This run uses the ASAP7 PDK with modified .lib files. The gates' delay, capacitance and power values were changed, so the results differ from those of the original ASAP7. The other PDK files (.lef, .gds, wire RC) are unchanged.

[src/rtl/vliw_fetch_stage_pkg.sv]
// Shared definitions for the VLIW instruction fetch stage.
// Provides bundle and slot widths, the default NOP bundle, the fetch FSM state
// encoding and a word-alignment helper used on redirect targets.
package vliw_fetch_stage_pkg;

  localparam int unsigned BUNDLE_W = 32;
  localparam int unsigned SLOT_W   = 16;
  localparam logic [BUNDLE_W-1:0] NOP_BUNDLE = 32'h0000_0000;

  // Slot field positions inside a bundle.
  localparam int unsigned MEM_SLOT_MSB = 31;
  localparam int unsigned MEM_SLOT_LSB = 16;
  localparam int unsigned ALU_SLOT_MSB = 15;
  localparam int unsigned ALU_SLOT_LSB = 0;

  // One FIFO entry carries {bundle, pc_plus4}.
  localparam int unsigned FIFO_ENTRY_W = 2 * BUNDLE_W;

  typedef enum logic [1:0] {
    StIdle = 2'd0,
    StWait = 2'd1,
    StDrop = 2'd2
  } fetch_state_e;

  function automatic logic [31:0] align_word(input logic [31:0] addr);
    return {addr[31:2], 2'b00};
  endfunction

endpackage

[src/rtl/fetch_bundle_fifo.sv]
// Small synchronous FIFO buffering fetched bundles with their PC+4.
// Ports:
//   clk, reset        clock, asynchronous active-high reset
//   push, push_data   write an entry (ignored when full)
//   pop               advance the head (ignored when empty)
//   clear             synchronous flush; wins over push/pop
//   head_data         entry at the head (undefined when empty)
//   count/empty/full  occupancy status
module fetch_bundle_fifo
  import vliw_fetch_stage_pkg::*;
#(
  parameter int unsigned FIFO_DEPTH = 2,
  parameter int unsigned DATA_W     = FIFO_ENTRY_W
) (
  input  logic                        clk,
  input  logic                        reset,
  input  logic                        push,
  input  logic [DATA_W-1:0]           push_data,
  input  logic                        pop,
  input  logic                        clear,
  output logic [DATA_W-1:0]           head_data,
  output logic [$clog2(FIFO_DEPTH):0] count,
  output logic                        empty,
  output logic                        full
);

  localparam int unsigned PTR_W = $clog2(FIFO_DEPTH);
  localparam int unsigned CNT_W = PTR_W + 1;

  logic [DATA_W-1:0] mem [FIFO_DEPTH];
  logic [PTR_W-1:0]  wr_ptr;
  logic [PTR_W-1:0]  rd_ptr;
  logic              do_push;
  logic              do_pop;

  assign empty   = (count == '0);
  assign full    = (count == CNT_W'(FIFO_DEPTH));
  assign do_push = push && !full;
  assign do_pop  = pop && !empty;
  assign head_data = mem[rd_ptr];

  // Depth is a power of two, so pointers wrap by natural overflow.
  always_ff @(posedge clk or posedge reset) begin
    if (reset) begin
      wr_ptr <= '0;
      rd_ptr <= '0;
      count  <= '0;
    end else if (clear) begin
      wr_ptr <= '0;
      rd_ptr <= '0;
      count  <= '0;
    end else begin
      if (do_push) wr_ptr <= wr_ptr + PTR_W'(1);
      if (do_pop)  rd_ptr <= rd_ptr + PTR_W'(1);
      count <= count + CNT_W'(do_push) - CNT_W'(do_pop);
    end
  end

  always_ff @(posedge clk) begin
    if (do_push && !clear) mem[wr_ptr] <= push_data;
  end

endmodule

[src/rtl/vliw_fetch_stage.sv]
// VLIW instruction fetch stage feeding the IF/ID pipeline register.
// Holds the PC, fetches 32-bit two-slot bundles over a single-outstanding
// req/ack interface, buffers {bundle, pc+4} in a small FIFO and presents the
// head to IF/ID. EX redirects flush the buffer and retarget the PC; data for a
// request that was in flight at redirect time is discarded.
// Ports:
//   clk, reset                 clock, asynchronous active-high reset
//   imem_req/addr/ack/rdata    instruction memory handshake
//   if_id_write                IF/ID consumes the presented bundle this cycle
//   redirect, redirect_target  taken branch/jump from EX
//   if_instr2Word, if_pc_plus4 head bundle and its PC+4 (NOP / 0 when empty)
//   if_valid                   buffer not empty
//   if_flush                   IF_flush to IF/ID, mirrors redirect
module vliw_fetch_stage
  import vliw_fetch_stage_pkg::*;
#(
  parameter logic [31:0]          RESET_PC   = 32'h0000_0000,
  parameter int unsigned          FIFO_DEPTH = 2,
  parameter logic [BUNDLE_W-1:0]  NOP_BUNDLE = vliw_fetch_stage_pkg::NOP_BUNDLE
) (
  input  logic                clk,
  input  logic                reset,
  output logic                imem_req,
  output logic [31:0]         imem_addr,
  input  logic                imem_ack,
  input  logic [BUNDLE_W-1:0] imem_rdata,
  input  logic                if_id_write,
  input  logic                redirect,
  input  logic [31:0]         redirect_target,
  output logic [BUNDLE_W-1:0] if_instr2Word,
  output logic [31:0]         if_pc_plus4,
  output logic                if_valid,
  output logic                if_flush
);

  localparam int unsigned CNT_W = $clog2(FIFO_DEPTH) + 1;
  localparam int unsigned CA_W  = CNT_W + 1;

  fetch_state_e            state;
  logic [31:0]             pc;
  logic [CNT_W-1:0]        fifo_count;
  logic                    fifo_empty;
  logic                    fifo_full;
  logic [FIFO_ENTRY_W-1:0] fifo_head;
  logic                    push;
  logic                    pop;
  logic [31:0]             target_aligned;
  logic [31:0]             next_pc;
  logic [CA_W-1:0]         count_after;
  logic                    space_after;

  assign if_flush       = redirect;
  assign target_aligned = align_word(redirect_target);
  assign next_pc        = imem_addr + 32'd4;

  // Redirect has priority: it suppresses both the pop and any push.
  assign pop  = if_id_write && !fifo_empty && !redirect;
  assign push = (state == StWait) && imem_ack && !redirect;

  // Occupancy after this cycle's push/pop; the next request reserves a slot,
  // so it may only be issued while this stays below depth.
  assign count_after = CA_W'(fifo_count) + CA_W'(push) - CA_W'(pop);
  assign space_after = (count_after < CA_W'(FIFO_DEPTH));

  fetch_bundle_fifo #(
    .FIFO_DEPTH (FIFO_DEPTH),
    .DATA_W     (FIFO_ENTRY_W)
  ) u_fifo (
    .clk       (clk),
    .reset     (reset),
    .push      (push),
    .push_data ({imem_rdata, next_pc}),
    .pop       (pop),
    .clear     (redirect),
    .head_data (fifo_head),
    .count     (fifo_count),
    .empty     (fifo_empty),
    .full      (fifo_full)
  );

  always_ff @(posedge clk or posedge reset) begin
    if (reset) begin
      state     <= StIdle;
      pc        <= RESET_PC;
      imem_req  <= 1'b0;
      imem_addr <= RESET_PC;
    end else begin
      unique case (state)
        StIdle: begin
          if (redirect) begin
            // Buffer is cleared this edge, so there is always room.
            pc        <= target_aligned;
            imem_addr <= target_aligned;
            imem_req  <= 1'b1;
            state     <= StWait;
          end else if (!fifo_full) begin
            imem_addr <= pc;
            imem_req  <= 1'b1;
            state     <= StWait;
          end
        end
        StWait: begin
          if (redirect) begin
            pc <= target_aligned;
            if (imem_ack) begin
              imem_req <= 1'b0;
              state    <= StIdle;
            end else begin
              state <= StDrop;
            end
          end else if (imem_ack) begin
            pc <= next_pc;
            if (space_after) begin
              imem_addr <= next_pc;
            end else begin
              imem_req <= 1'b0;
              state    <= StIdle;
            end
          end
        end
        StDrop: begin
          if (redirect) begin
            pc <= target_aligned;
            if (imem_ack) begin
              imem_req <= 1'b0;
              state    <= StIdle;
            end
          end else if (imem_ack) begin
            if (space_after) begin
              imem_addr <= pc;
              state     <= StWait;
            end else begin
              imem_req <= 1'b0;
              state    <= StIdle;
            end
          end
        end
        default: begin
          imem_req <= 1'b0;
          state    <= StIdle;
        end
      endcase
    end
  end

  assign if_valid      = !fifo_empty;
  assign if_instr2Word = fifo_empty ? NOP_BUNDLE : fifo_head[FIFO_ENTRY_W-1:32];
  assign if_pc_plus4   = fifo_empty ? 32'd0 : fifo_head[31:0];

endmodule

[config.mk]
export PLATFORM = asap7
export DESIGN_NAME = vliw_fetch_stage
export DESIGN_NICKNAME = d
export VERILOG_FILES = /design/src/rtl/vliw_fetch_stage_pkg.sv /design/src/rtl/fetch_bundle_fifo.sv /design/src/rtl/vliw_fetch_stage.sv
export SDC_FILE = /design/constraint.sdc
export NUM_CORES = 1
export LEC_CHECK = 0
export BC_NLDM_LIB_FILES = /design/modified/asap7sc7p5t_AO_RVT_FF_nldm_211120.lib /design/modified/asap7sc7p5t_INVBUF_RVT_FF_nldm_220122.lib /design/modified/asap7sc7p5t_OA_RVT_FF_nldm_211120.lib /design/modified/asap7sc7p5t_SIMPLE_RVT_FF_nldm_211120.lib /design/modified/asap7sc7p5t_SEQ_RVT_FF_nldm_220123.lib
export BUFFER_PORTS_ARGS = -buffer_cell BUFx2_ASAP7_75t_R
export CAP_MARGIN = 15
export CORE_MARGIN = 1
export CORE_UTILIZATION = 55
export CORNER = BC
export DETAILED_ROUTE_END_ITERATION = 6
export GPL_TIMING_DRIVEN = 0
export PLACE_DENSITY = 0.82
export SLEW_MARGIN = 15
export SYNTH_ARGS = -nofsm -noshare
export SYNTH_HDL_FRONTEND = slang
export SYNTH_SLANG_ARGS = --single-unit
[constraint.sdc]
# times in ps, capacitances in fF
create_clock -name clk -period 440 [get_ports clk]
set_input_delay 88 -clock clk [delete_from_list [all_inputs] [get_ports clk]]
set_output_delay 88 -clock clk [all_outputs]
set_load 1 [all_outputs]
[asap7_excerpts/config.mk]
# Excerpt of asap7/config.mk
# A value set with ?= is a default, which the design's own settings replace.
export DONT_USE_CELLS          = *x1p*_ASAP7* *xp*_ASAP7*
export DONT_USE_CELLS          += SDF* ICG*
export IO_PLACER_H             ?= M4
export IO_PLACER_V             ?= M5
export MIN_ROUTING_LAYER       ?= M2
export MIN_CLK_ROUTING_LAYER   ?= M4
export MAX_ROUTING_LAYER       ?= M7
[asap7_excerpts/tech.lef]
# Excerpt of asap7/lef/asap7_tech_1x_201209.lef
LAYER M2
  TYPE ROUTING ;
  DIRECTION HORIZONTAL ;
  WIDTH 0.018 ;
  PITCH 0.045 0.036 ;
END M2
LAYER M3
  TYPE ROUTING ;
  DIRECTION VERTICAL ;
  PITCH 0.036 ;
  WIDTH 0.018 ;
END M3
LAYER M4
  TYPE ROUTING ;
  DIRECTION HORIZONTAL ;
  PITCH 0.048 ;
  WIDTH 0.024 ;
END M4
LAYER M5
  TYPE ROUTING ;
  DIRECTION VERTICAL ;
  PITCH 0.048 ;
  WIDTH 0.024 ;
END M5
LAYER M6
  TYPE ROUTING ;
  DIRECTION HORIZONTAL ;
  PITCH 0.064 ;
  WIDTH 0.032 ;
END M6
LAYER M7
  TYPE ROUTING ;
  DIRECTION VERTICAL ;
  PITCH 0.064 ;
  WIDTH 0.032 ;
  TYPE ROUTING ;
  DIRECTION VERTICAL ;
END M7
# Excerpt of asap7/lef/asap7sc7p5t_28_R_1x_220121a.lef
SITE asap7sc7p5t
  CLASS CORE ;
  SIZE 0.054 BY 0.270 ;
END asap7sc7p5t
[asap7_excerpts/setRC.tcl]
# Excerpt of asap7/setRC.tcl
# kohm/um and fF/um, for estimates until the routed wires are extracted.
set_layer_rc -layer M2 -resistance 4.62311E-02 -capacitance 1.84542E-01
set_layer_rc -layer M3 -resistance 3.63251E-02 -capacitance 1.53955E-01
set_layer_rc -layer M4 -resistance 2.03083E-02 -capacitance 1.89434E-01
set_layer_rc -layer M5 -resistance 1.93005E-02 -capacitance 1.71593E-01
set_layer_rc -layer M6 -resistance 1.18619E-02 -capacitance 1.76146E-01
set_layer_rc -layer M7 -resistance 1.25311E-02 -capacitance 1.47030E-01
set_wire_rc -signal -resistance 3.23151E-02 -capacitance 1.73323E-01
set_wire_rc -clock -resistance 5.13971E-02 -capacitance 1.44549E-01
[asap7_excerpts/modified/cells.lib]
/* modified .lib (not the original values) */
/* Excerpt of the modified library that the flow read. It holds, for a selection of cell families,
   the type with the most total area after synthesis. Some cells of the worst setup path after
   layout are included. Delay tables are given for some arcs of that path, cut to the rows and
   columns near its slews and loads. Where several tables fit an arc's edges, the slowest sets its
   delay; tables that set no delay on this path are left out. The other tables are samples, cut to
   their first index points. Units and nominal conditions, the same in each file, are given once.
   Other cells, attributes and tables are omitted. */
/* /design/modified/asap7sc7p5t_AO_RVT_FF_nldm_211120.lib (modified) */
library (asap7sc7p5t_AO_RVT_FF_nldm_211120) {
  delay_model : table_lookup;
  capacitive_load_unit (1,ff);
  leakage_power_unit : "1pW";
  time_unit : "1ps";
  voltage_unit : "1V";
  input_threshold_pct_fall : 50;
  input_threshold_pct_rise : 50;
  nom_voltage : 0.77;
  output_threshold_pct_fall : 50;
  output_threshold_pct_rise : 50;
  slew_lower_threshold_pct_fall : 10;
  slew_lower_threshold_pct_rise : 10;
  slew_upper_threshold_pct_fall : 90;
  slew_upper_threshold_pct_rise : 90;
  lu_table_template (delay_template_7x7_x1) {
    variable_1 : input_net_transition;
    variable_2 : total_output_net_capacitance;
  }
  power_lut_template (power_template_7x7_x1) {
    variable_1 : input_transition_time;
    variable_2 : total_output_net_capacitance;
  }
  cell (AO21x1_ASAP7_75t_R) {
    area : 0.08748;
    leakage_power () {
      value : 59.0509;
    }
    pin (Y) {
      direction : output;
      function : "(A1 * A2) + (B)";
      max_capacitance : 46.08;
      timing () {
        related_pin : "A1";
        timing_sense : positive_unate;
        timing_type : combinational;
        cell_rise (delay_template_7x7_x1) {
          index_1 ("5, 10, 20");
          index_2 ("0.72, 1.44");
          values ( \
            "12.4286, 14.7214", \
            "13.3135, 15.6101", \
            "14.7787, 17.1173" \
          );
        }
      }
      internal_power () {
        related_pin : "B";
        when : "(!A1 * !A2)";
        rise_power (power_template_7x7_x1) {
          index_1 ("5, 10");
          index_2 ("0.72, 1.44");
          values ( \
            "0.156949, 0.164333", \
            "0.149413, 0.155489" \
          );
        }
      }
    }
    pin (A1) {
      direction : input;
      capacitance : 0.483606;
    }
    pin (A2) {
      direction : input;
      capacitance : 0.494655;
    }
    pin (B) {
      direction : input;
      capacitance : 0.494881;
    }
  }
}
/* /design/modified/asap7sc7p5t_INVBUF_RVT_FF_nldm_220122.lib (modified) */
library (asap7sc7p5t_INVBUF_RVT_FF_nldm_211120) {
  lu_table_template (delay_template_7x7_x1) {
    variable_1 : input_net_transition;
    variable_2 : total_output_net_capacitance;
  }
  cell (BUFx2_ASAP7_75t_R) {
    area : 0.0729;
    leakage_power () {
      value : 60.0152;
    }
    pin (Y) {
      direction : output;
      function : "A";
      max_capacitance : 92.16;
      timing () {
        related_pin : "A";
        timing_sense : positive_unate;
        timing_type : combinational;
        cell_rise (delay_template_7x7_x1) {
          index_1 ("5, 10, 20, 40, 80");
          index_2 ("1.44, 2.88, 5.76, 11.52");
          values ( \
            "14.6296, 17.2662, 21.9415, 30.7879", \
            "16.3875, 19.0174, 23.6955, 32.5403", \
            "19.5028, 22.1162, 26.7825, 35.626", \
            "23.7322, 26.4298, 31.1114, 40.0393", \
            "29.1884, 32.0357, 36.8268, 45.6886" \
          );
        }
      }
    }
    pin (A) {
      direction : input;
      capacitance : 0.652057;
    }
  }
  cell (INVx1_ASAP7_75t_R) {
    area : 0.04374;
    leakage_power () {
      value : 25.7668;
    }
    pin (Y) {
      direction : output;
      function : "!A";
      max_capacitance : 46.08;
      timing () {
        related_pin : "A";
        timing_sense : negative_unate;
        timing_type : combinational;
        cell_rise (delay_template_7x7_x1) {
          index_1 ("5, 10");
          index_2 ("0.72, 1.44");
          values ( \
            "5.50842, 7.60293", \
            "7.07598, 9.38648" \
          );
        }
      }
    }
    pin (A) {
      direction : input;
      capacitance : 0.635856;
    }
  }
}
/* /design/modified/asap7sc7p5t_OA_RVT_FF_nldm_211120.lib (modified) */
library (asap7sc7p5t_OA_RVT_FF_nldm_211120) {
  lu_table_template (delay_template_7x7_x1) {
    variable_1 : input_net_transition;
    variable_2 : total_output_net_capacitance;
  }
  power_lut_template (power_template_7x7_x1) {
    variable_1 : input_transition_time;
    variable_2 : total_output_net_capacitance;
  }
  cell (OA211x2_ASAP7_75t_R) {
    area : 0.11664;
    leakage_power () {
      value : 72.5142;
    }
    pin (Y) {
      direction : output;
      function : "(A1 * B * C) + (A2 * B * C)";
      max_capacitance : 92.16;
      timing () {
        related_pin : "B";
        timing_sense : positive_unate;
        timing_type : combinational;
        when : "(A1 * !A2 * C)";
        cell_rise (delay_template_7x7_x1) {
          index_1 ("10, 20, 40");
          index_2 ("1.44, 2.88, 5.76");
          values ( \
            "16.5937, 18.8632, 22.6385", \
            "18.2804, 20.5503, 24.3224", \
            "20.9196, 23.2089, 27.0307" \
          );
        }
      }
      internal_power () {
        related_pin : "C";
        when : "(!A1 * A2 * B)";
        rise_power (power_template_7x7_x1) {
          index_1 ("5, 10");
          index_2 ("1.44, 2.88");
          values ( \
            "0.341038, 0.349954", \
            "0.337875, 0.346489" \
          );
        }
      }
    }
    pin (A1) {
      direction : input;
      capacitance : 0.481638;
    }
    pin (A2) {
      direction : input;
      capacitance : 0.507673;
    }
    pin (B) {
      direction : input;
      capacitance : 0.388945;
    }
    pin (C) {
      direction : input;
      capacitance : 0.398062;
    }
  }
}
/* /design/modified/asap7sc7p5t_SIMPLE_RVT_FF_nldm_211120.lib (modified) */
library (asap7sc7p5t_SIMPLE_RVT_FF_nldm_250407) {
  lu_table_template (delay_template_7x7) {
    variable_1 : input_net_transition;
    variable_2 : total_output_net_capacitance;
  }
  cell (AND2x2_ASAP7_75t_R) {
    area : 0.08748;
    cell_leakage_power : 83.1644;
    leakage_power () {
      value : 83.1644;
    }
    pin (Y) {
      direction : output;
      function : "(A * B)";
      max_capacitance : 92.16;
      timing () {
        related_pin : "A";
        timing_sense : positive_unate;
        timing_type : combinational;
        cell_rise (delay_template_7x7) {
          index_1 ("5, 10, 20");
          index_2 ("1.44, 2.88");
          values ( \
            "19.0577, 22.321", \
            "20.3298, 23.5899", \
            "22.6, 25.8774" \
          );
        }
      }
    }
    pin (A) {
      direction : input;
      capacitance : 0.576838;
    }
    pin (B) {
      direction : input;
      capacitance : 0.588551;
    }
  }
  cell (MAJx2_ASAP7_75t_R) {
    area : 0.13122;
    cell_leakage_power : 67.5153;
    leakage_power () {
      value : 67.5153;
    }
    pin (Y) {
      direction : output;
      function : "(A * B) + (A * C) + (B * C)";
      max_capacitance : 92.16;
      timing () {
        related_pin : "A";
        timing_sense : positive_unate;
        timing_type : combinational;
        cell_rise (delay_template_7x7) {
          index_1 ("5, 10");
          index_2 ("1.44, 2.88, 5.76");
          values ( \
            "14.2339, 16.4361, 20.2034", \
            "15.471, 17.6698, 21.4279" \
          );
        }
      }
    }
    pin (A) {
      direction : input;
      capacitance : 0.7393;
    }
    pin (B) {
      direction : input;
      capacitance : 1.40078;
    }
    pin (C) {
      direction : input;
      capacitance : 1.20631;
    }
  }
  cell (NAND2x1_ASAP7_75t_R) {
    area : 0.08748;
    cell_leakage_power : 59.8787;
    leakage_power () {
      value : 59.8787;
    }
    pin (Y) {
      direction : output;
      function : "(!A) + (!B)";
      max_capacitance : 46.08;
      timing () {
        related_pin : "A";
        timing_sense : negative_unate;
        timing_type : combinational;
        cell_rise (delay_template_7x7) {
          index_1 ("40, 80");
          index_2 ("2.88, 5.76");
          values ( \
            "23.1381, 31.1457", \
            "31.3011, 41.7722" \
          );
        }
      }
    }
    pin (A) {
      direction : input;
      capacitance : 0.895553;
    }
    pin (B) {
      direction : input;
      capacitance : 0.896856;
    }
  }
  cell (NOR2x1_ASAP7_75t_R) {
    area : 0.08748;
    cell_leakage_power : 26.1476;
    leakage_power () {
      value : 26.1476;
    }
    pin (Y) {
      direction : output;
      function : "(!A * !B)";
      max_capacitance : 46.08;
      timing () {
        related_pin : "A";
        timing_sense : negative_unate;
        timing_type : combinational;
        cell_rise (delay_template_7x7) {
          index_1 ("5, 10");
          index_2 ("0.72, 1.44, 2.88");
          values ( \
            "5.83477, 7.45926, 10.6366", \
            "6.88282, 8.55916, 11.7524" \
          );
        }
      }
    }
    pin (A) {
      direction : input;
      capacitance : 1.13302;
    }
    pin (B) {
      direction : input;
      capacitance : 1.14836;
    }
  }
  cell (OR3x1_ASAP7_75t_R) {
    area : 0.08748;
    cell_leakage_power : 47.3244;
    leakage_power () {
      value : 47.3244;
    }
    pin (Y) {
      direction : output;
      function : "(A) + (B) + (C)";
      max_capacitance : 46.08;
      timing () {
        related_pin : "A";
        timing_sense : positive_unate;
        timing_type : combinational;
        cell_rise (delay_template_7x7) {
          index_1 ("5, 10, 20");
          index_2 ("0.72, 1.44");
          values ( \
            "12.1823, 14.7206", \
            "13.8985, 16.44", \
            "16.2426, 18.8207" \
          );
        }
      }
    }
    pin (A) {
      direction : input;
      capacitance : 0.522956;
    }
    pin (B) {
      direction : input;
      capacitance : 0.49055;
    }
    pin (C) {
      direction : input;
      capacitance : 0.517014;
    }
  }
  cell (TIEHIx1_ASAP7_75t_R) {
    area : 0.04374;
    cell_leakage_power : 0.423775;
    leakage_power () {
      value : 0.423775;
    }
    pin (H) {
      direction : output;
      function : "1";
    }
  }
  cell (XNOR2x2_ASAP7_75t_R) {
    area : 0.16038;
    cell_leakage_power : 103.425;
    leakage_power () {
      value : 103.425;
    }
    pin (Y) {
      direction : output;
      function : "(A * B) + (!A * !B)";
      max_capacitance : 92.16;
      timing () {
        related_pin : "A";
        timing_sense : non_unate;
        timing_type : combinational;
        cell_rise (delay_template_7x7) {
          index_1 ("5, 10");
          index_2 ("1.44, 2.88");
          values ( \
            "17.8324, 19.7823", \
            "18.826, 20.7806" \
          );
        }
      }
    }
    pin (A) {
      direction : input;
      capacitance : 0.81168;
    }
    pin (B) {
      direction : input;
      capacitance : 0.760755;
    }
  }
}
/* /design/modified/asap7sc7p5t_SEQ_RVT_FF_nldm_220123.lib (modified) */
library (asap7sc7p5t_SEQ_RVT_FF_nldm_220123) {
  lu_table_template (delay_template_7x7) {
    variable_1 : input_net_transition;
    variable_2 : total_output_net_capacitance;
  }
  power_lut_template (passive_power_template_7x1) {
    variable_1 : input_transition_time;
  }
  cell (DFFASRHQNx1_ASAP7_75t_R) {
    area : 0.37908;
    pin (QN) {
      direction : output;
      function : "IQN";
      max_capacitance : 46.08;
      timing () {
        related_pin : "CLK";
        timing_sense : non_unate;
        timing_type : rising_edge;
        cell_fall (delay_template_7x7) {
          index_1 ("10, 20, 40");
          index_2 ("2.88, 5.76");
          values ( \
            "63.2658, 75.8816", \
            "66.9398, 79.5563", \
            "72.3601, 84.9868" \
          );
        }
      }
    }
    pin (CLK) {
      direction : input;
      capacitance : 0.543404;
    }
    pin (D) {
      direction : input;
      capacitance : 0.673303;
    }
    pin (RESETN) {
      direction : input;
      capacitance : 0.867142;
    }
    pin (SETN) {
      direction : input;
      capacitance : 1.25762;
    }
    ff (IQN,IQNN) {
      clear : "!SETN";
      clocked_on : "CLK";
      next_state : "!D";
      preset : "!RESETN";
    }
  }
  cell (DFFHQNx1_ASAP7_75t_R) {
    area : 0.2916;
    leakage_power () {
      value : 87.4048;
    }
    pin (QN) {
      direction : output;
      function : "IQN";
      max_capacitance : 46.08;
    }
    pin (CLK) {
      direction : input;
      capacitance : 0.563771;
      internal_power () {
        when : "(!D * !QN)";
        fall_power (passive_power_template_7x1) {
          index_1 ("5, 10");
          values ( \
            "0.773734, 0.767489" \
          );
        }
      }
    }
    pin (D) {
      direction : input;
      capacitance : 0.671058;
    }
    ff (IQN,IQNN) {
      clocked_on : "CLK";
      next_state : "!D";
    }
  }
}
(results with the modified .lib)
# Word level (Yosys, flattened, before mapping)

Memory sizes are Yosys's and may differ from the RTL's.
Cells that the tools add are included.

$add $sub $neg: 7
Order comparisons: 1
Eq/ne operators: 15
Mux-type cells: 40
Reduce and logical (&&, ||, !) cells: 22

Operators with widths:

| operator              | number |
|---|---|
| $mux 32               | 13 |
| $pmux 32 s3           | 1 |
| $pmux 32 s2           | 1 |
| $add 32x3->32 const B | 1 |
| $mux 2                | 10 |
| $mux 1                | 13 |
| $ne 2x2->1 const B    | 6 |
| $ne 3x3->1 const B    | 4 |
| $reduce_and 8->1      | 1 |
| $logic_and 1x1->1     | 7 |
| $pmux 2 s3            | 1 |
| $reduce_and 3->1      | 2 |
| $reduce_bool 2->1     | 3 |
| $eq 2x2->1 const B    | 2 |
| $logic_not 2->1       | 2 |
| $ne 2x1->1 const B    | 2 |
| $reduce_and 4->1      | 1 |
| $reduce_or 2->1       | 2 |
| $add 2x1->3           | 1 |
| $logic_not 1->1       | 3 |
| $lt 3x2->1 const B    | 1 |
| $reduce_bool 3->1     | 1 |
| $sub 3x1->3           | 1 |
| $add 1x1->1 const B   | 2 |
| 4 further kinds       | 4 |

Bits in registers: 71
Memory bits (writable): 128
Input port bits: 69
Output and inout bits: 99
Logic and storage cells: 93
Memories kept: 1

Memory list:

| memory     | depth | width | rd ports | clocked after Yosys merged registers in | write ports | line                    | RTL |
|---|---|---|---|---|---|---|---|
| u_fifo.mem | 2     | 64    | 1        | 0                                       | 1           | fetch_bundle_fifo.sv:30 | `logic [DATA_W-1:0] mem [FIFO_DEPTH];` |

# Logic depth before layout (Yosys ltp)

Depth in word-level cells: 10
Mapped depth: 10
Mapped depth without buffers: 6

# Cells and area by module

Synthesis repeated with hierarchy kept, for this count alone.

Cell total of the unflattened synthesis: 1283
Area, all modules: 162.348 µm²

Modules (own cells, without submodules):

| module            | instances | cells an instance | area each (µm²) | seq. area each (µm²) |
|---|---|---|---|---|
| fetch_bundle_fifo | 1         | 666               | 85.803          | 38.841 |
| vliw_fetch_stage  | 1         | 617               | 76.545          | 25.398 |

# Worst setup path after synthesis

Ideal clock, no wire load.

Kind: input-to-reg
From: input port imem_ack
To: register imem_addr[17]
Library setup time: 20.3 ps
Arrival: 307.9 ps
Required time: 419.7 ps
Path slack: 111.7 ps
Stages on the path: 10
Path buffers: 4
Cell sequence: BUFx2 > INVx1 > OR5x1 > OA211x2 > BUFx2 > MAJx2 > BUFx2 > BUFx2 > OA211x2 > OAI22x1

Longest elaborated chain between the ends: 7
Elaborated cells between the ends (all ways): 10
Those cells by class: add/sub (2); order compare (1); eq/ne (4); reduce/logical (3)

Ends and longest elaborated chain:

| what                                | line                    | RTL |
|---|---|---|
| from (decl)                         | vliw_fetch_stage.sv:25  | `input logic imem_ack,` |
| $logic_and 1x1->1 (2 in series)     | vliw_fetch_stage.sv:58  | `assign push = (state == StWait) && imem_ack && !redirect;` |
| $add 2x1->3                         | vliw_fetch_stage.sv:62  | `assign count_after = CA_W'(fifo_count) + CA_W'(push) - CA_W'(pop);` |
| $sub 3x1->3                         | vliw_fetch_stage.sv:62  |  |
| $lt 3x2->1                          | vliw_fetch_stage.sv:63  | `assign space_after = (count_after < CA_W'(FIFO_DEPTH));` |
| $ne 2x2->1 (no source line)         | --                      |  |
| $reduce_and 8->1 (no source line) * | --                      |  |
| to (signal assigned)                | vliw_fetch_stage.sv:93  | `imem_addr <= target_aligned;` |
| to (signal assigned)                | vliw_fetch_stage.sv:97  | `imem_addr <= pc;` |
| to (signal assigned)                | vliw_fetch_stage.sv:114 | `imem_addr <= next_pc;` |
| to (decl)                           | vliw_fetch_stage.sv:24  | `output logic [31:0] imem_addr,` |

Mark *: on every way between the ends. The rest lies on a longest branch, timed or not.
A chain may end at the register's enable or synchronous reset.

# Final worst setup path

From: register u_fifo.count[1]
To: output port if_pc_plus4[8]

Longest elaborated chain between the ends: 2

Ends and longest elaborated chain:

| what                   | line                    | RTL |
|---|---|---|
| from (decl)            | fetch_bundle_fifo.sv:22 | `output logic [$clog2(FIFO_DEPTH):0] count,` |
| from (signal assigned) | fetch_bundle_fifo.sv:55 | `count <= count + CNT_W'(do_push) - CNT_W'(do_pop);` |
| $logic_not 2->1        | fetch_bundle_fifo.sv:36 | `assign empty = (count == '0);` |
| $mux 32                | vliw_fetch_stage.sv:148 | `assign if_pc_plus4 = fifo_empty ? 32'd0 : fifo_head[31:0];` |
| to (decl)              | vliw_fetch_stage.sv:31  | `output logic [31:0] if_pc_plus4,` |

Every way passes these cells.

# Use of the excerpt's cells after synthesis

Instances and area:

| cell type                     | number | total area (µm²) |
|---|---|---|
| DFFHQNx1                      | 128    | 37.325 |
| DFFASRHQNx1                   | 71     | 26.915 |
| AO21x1                        | 171    | 14.959 |
| OA211x2                       | 80     | 9.331 |
| NAND2x1                       | 103    | 9.010 |
| BUFx2                         | 97     | 7.071 |
| AND2x2                        | 78     | 6.823 |
| NOR2x1                        | 72     | 6.299 |
| INVx1                         | 143    | 6.255 |
| XNOR2x2                       | 22     | 3.528 |
| OR3x1                         | 28     | 2.449 |
| MAJx2                         | 3      | 0.394 |
| TIEHIx1                       | 1      | 0.044 |
| types not in the excerpt (26) | 234    | 27.687 |
| all cells                     | 1231   | 158.091 |

# Slew, load and delay along the final worst setup path

Extracted parasitics: loads include the wires, and delays are computed at the effective capacitance, not at the whole load.

Kind: reg-to-output
Launch clock arrival: 80.4 ps

Arc by arc:

| cell type   | pins    | edges      | input wire delay (ps) | input slew (ps) | fanout | load capacitance (fF) | cell delay (ps) | arrival at the output (ps) |
|---|---|---|---|---|---|---|---|---|
| DFFASRHQNx1 | CLK->QN | rise->fall | 0.0                   | 17.4            | 7      | 5.09                  | 75.2            | 155.7 |
| NAND2x1     | A->Y    | fall->rise | 0.4                   | 51.7            | 4      | 5.15                  | 32.0            | 188.0 |
| BUFx2       | A->Y    | rise->rise | 1.1                   | 41.8            | 10     | 9.03                  | 35.6            | 224.7 |
| BUFx2       | A->Y    | rise->rise | 2.7                   | 37.1            | 10     | 6.11                  | 30.7            | 258.1 |
| OA211x2     | B->Y    | rise->rise | 1.0                   | 25.7            | 1      | 0.86                  | 18.1            | 277.2 |
| BUFx2       | A->Y    | rise->rise | 0.1                   | 6.8             | 1      | 2.01                  | 16.1            | 293.4 |

Arrival: 293.9 ps
Required time: 352.0 ps
Path slack: 58.1 ps

(results with the modified .lib)
==> results.yml <==
final_layout:
  drive_above_1_share: 0.383
  post-route-util: 0.650
  nets: 1554
  instances_no_fill: 1622
  mostFrequentLayoutCells: "BUFx2, AO21x1, INVx1"
  fin_area_um2: 184
  fillers: 1554
  layout_commonest_cell: "BUFx2"
  syn_to_final_growth_pct: 16.3
  diodes: 0
routing:
  first_pass_iters: 4
  drtIter0Drc: 326
  dr_wl_m3_um: 1900
  vias: 12700
  m2_length_um: 1320
  via_per_inst: 7.81
  m4_length_um: 562
  drc_errors: 0
  wl_per_cell_um: 2.41
  ant_nets: 0
  drt-total-wl_um: 3900
grt:
  grt_max_degree: 32
  grt-ovfl-total: 0
  gr-usage-m2: 0.301
  globalRouteTotalUtil: 0.131
  busiest_layer: "M2"
  grt_pass1_vias: 11400
  use_m4: 0.0458
  grtUsagem3: 0.263
  grt_first_pass_wirelength_um: 5990
placement:
  io_buffers: 163
  place_congestion: 0.612
  place_area_um2: 177
  dp_hpwl_um: 2910
  pre_cts_ws_ps: 84.3
  dp_cells: 1590
clock_network:
  cts_tree: "done"
  h-tree-depth: 4
  clk_pin_slew_worst_paths_ps: 19
  clock-sinks: 199
  worstSkewPairLatency_ps: 83
  cts_made_buffers: 17
  cts_buffer_depth: 2
  cts.root.buffer_cell: "BUFx4"
  hold_buffers: 0
  post_cts_resized: 0
  cts_setup_buffers: 0
timing:
  period_needed_ps: 382
  drv_slew: 0
  fmaxAchievable_ghz: 2.62
  fin_crit_sh: 0.868
  hold_violations: 0
  slew_headroom: 0.700
  layout_setup_ws_ps: 58.1
  setup_viol: 0
  setup-tns-final_ps: 0
  rsz0062_at_grt: "no"
  skew_ps: 9.78
  timing.hold.ws_ps: 11.7
  worst_pin_slew_ps: 96.0
power:
  switchingPower_mw: 1.23
  p_comb_frac: 0.438
  switching_share: 0.325
  internal_power_mw: 2.55
  pwr_density_cell_mw_per_mm2: 20500
  ir_drop_mv: 6.30
  power_mw: 3.78
  pwr-share-seq: 0.395
  clock_power_share: 0.167
  leakagePower_nw: 73.1
floorplan:
  core_area_um2: 283
  io_pins: 168
  die_w_um: 19.0
  die-area_um2: 359
  die-height_um: 19.0
  initial_core_util: 0.559
  num_rows: 62
synth:
  synth_cell_types: 39
  syn_area_per_cell_um2: 0.128
  synth_flop_cell: "DFFHQNx1"
  synth_warnings: 1
  synth_seq_cells: 199
  syn_inst: 1231
  ys_seq_area_frac: 0.406
  synth_area_um2: 158
  async_flop_share: 0.357
status:
  outcome: "finished clean"
worst_setup_path:
  worstPathRequired_ps: 352
  crit_path_end_kind: "primary output"
  worstPathArrival_ps: 294
  start_kind: "register"
  worst-setup-path-type: "reg2out"
  cp_max_fo: 10
run:
  cap_violations: 0
worst_hold_path:
  hold_path_class: "in2async"
[Yosys cell counts, drive strengths merged (18+ instances only)]
cell | n | area, µm²
NAND2 | 103 | 9.01
OR4 | 18 | 1.87
AOI21 | 20 | 2.33
AND2 | 78 | 6.82
NOR2 | 72 | 6.30
OR3 | 36 | 3.32
AO21 | 173 | 15.2
OA21 | 51 | 5.21
INV | 143 | 6.25
BUF | 102 | 7.57
XNOR2 | 22 | 3.53
OA211 | 80 | 9.33
DFFASRHQN | 71 | 26.9
AND3 | 25 | 2.19
AO222 | 18 | 3.15
DFFHQN | 128 | 37.3
[registers in the layout, indices dropped and copies added, names as in the netlist]
name	cells
imem_addr	32
imem_req	1
pc	32
state	2
u_fifo.count	2
u_fifo.mem	128
u_fifo.rd_ptr	1
u_fifo.wr_ptr	1
[area by class of cell]
cell class	count	area (µm²)	area share
clock inverter	13	2.81	0.0153
buffer	102	7.57	0.0411
tie	71	3.11	0.0169
multi-input combinational	786	80.0	0.435
clock buffer	19	3.86	0.0210
tap	124	3.62	0.0197
inverter	143	6.27	0.0341
timing repair buffer	165	12.5	0.0678
sequential	199	64.2	0.349
[logic make-up (layout without fill, tap and decap cells)]
| family | after synthesis | after routing | synth area share |
|---|---|---|---|
| compound gates | 399 | 399 | 0.273 |
| xor+xnor | 23 | 23 | 0.0233 |
| fa+ha+maj | 3 | 3 | 0.00249 |
| other cells | 1 | 71 | 0.000277 |
| buf+inv | 245 | 442 | 0.0874 |
| simple gates | 361 | 361 | 0.207 |
| flops | 199 | 199 | 0.406 |
[final timing paths]
path                       cells past startpoint  slack, ps                   endpoint                      start
hold / removal                                 2         12          pc[8]$_DFFE_PP0P_                      reset
hold reg to reg                                1         46          pc[0]$_DFFE_PP0P_          pc[0]$_DFFE_PP0P_
min in group clk                               3         13   imem_addr[9]$_DFFE_PP0P_         redirect_target[9]
max in group asynchronous                      3        348         pc[24]$_DFFE_PP0P_                      reset
setup / recovery                               5         58             if_pc_plus4[8]  u_fifo.count[1]$_DFF_PP0_
setup reg to reg                               8         98  imem_addr[30]$_DFFE_PP0P_   imem_addr[3]$_DFFE_PP0P_
[per-layer routing]
| layer | share of wire | vias up |
|---|---|---|
| M7 | 0 | - |
| M6 | 0 | 0 |
| M4 | 0.14 | 129 |
| M2 | 0.34 | 6854 |
| M1 | - | 4632 |
| M5 | 0.030 | 2 |
| M3 | 0.49 | 1045 |
[critical path, stage by stage (launching register included)]
cell and delay [ps]:
DFFASRHQNx1 75, NAND2x1 32, BUFx2 36, BUFx2 31
OA211x2 18, BUFx2 16
[power by group through the flow]
stage               logic, mW  clock network, mW  registers [mW]
floorplan                1.35                  0            1.49
global placement         1.62                  0            1.51
detailed placement       1.64                  0            1.52
CTS                      1.65              0.631            1.49
global route             1.72              0.651            1.51
finish                   1.66              0.631            1.49
Power figures use the tool's default switching activity.
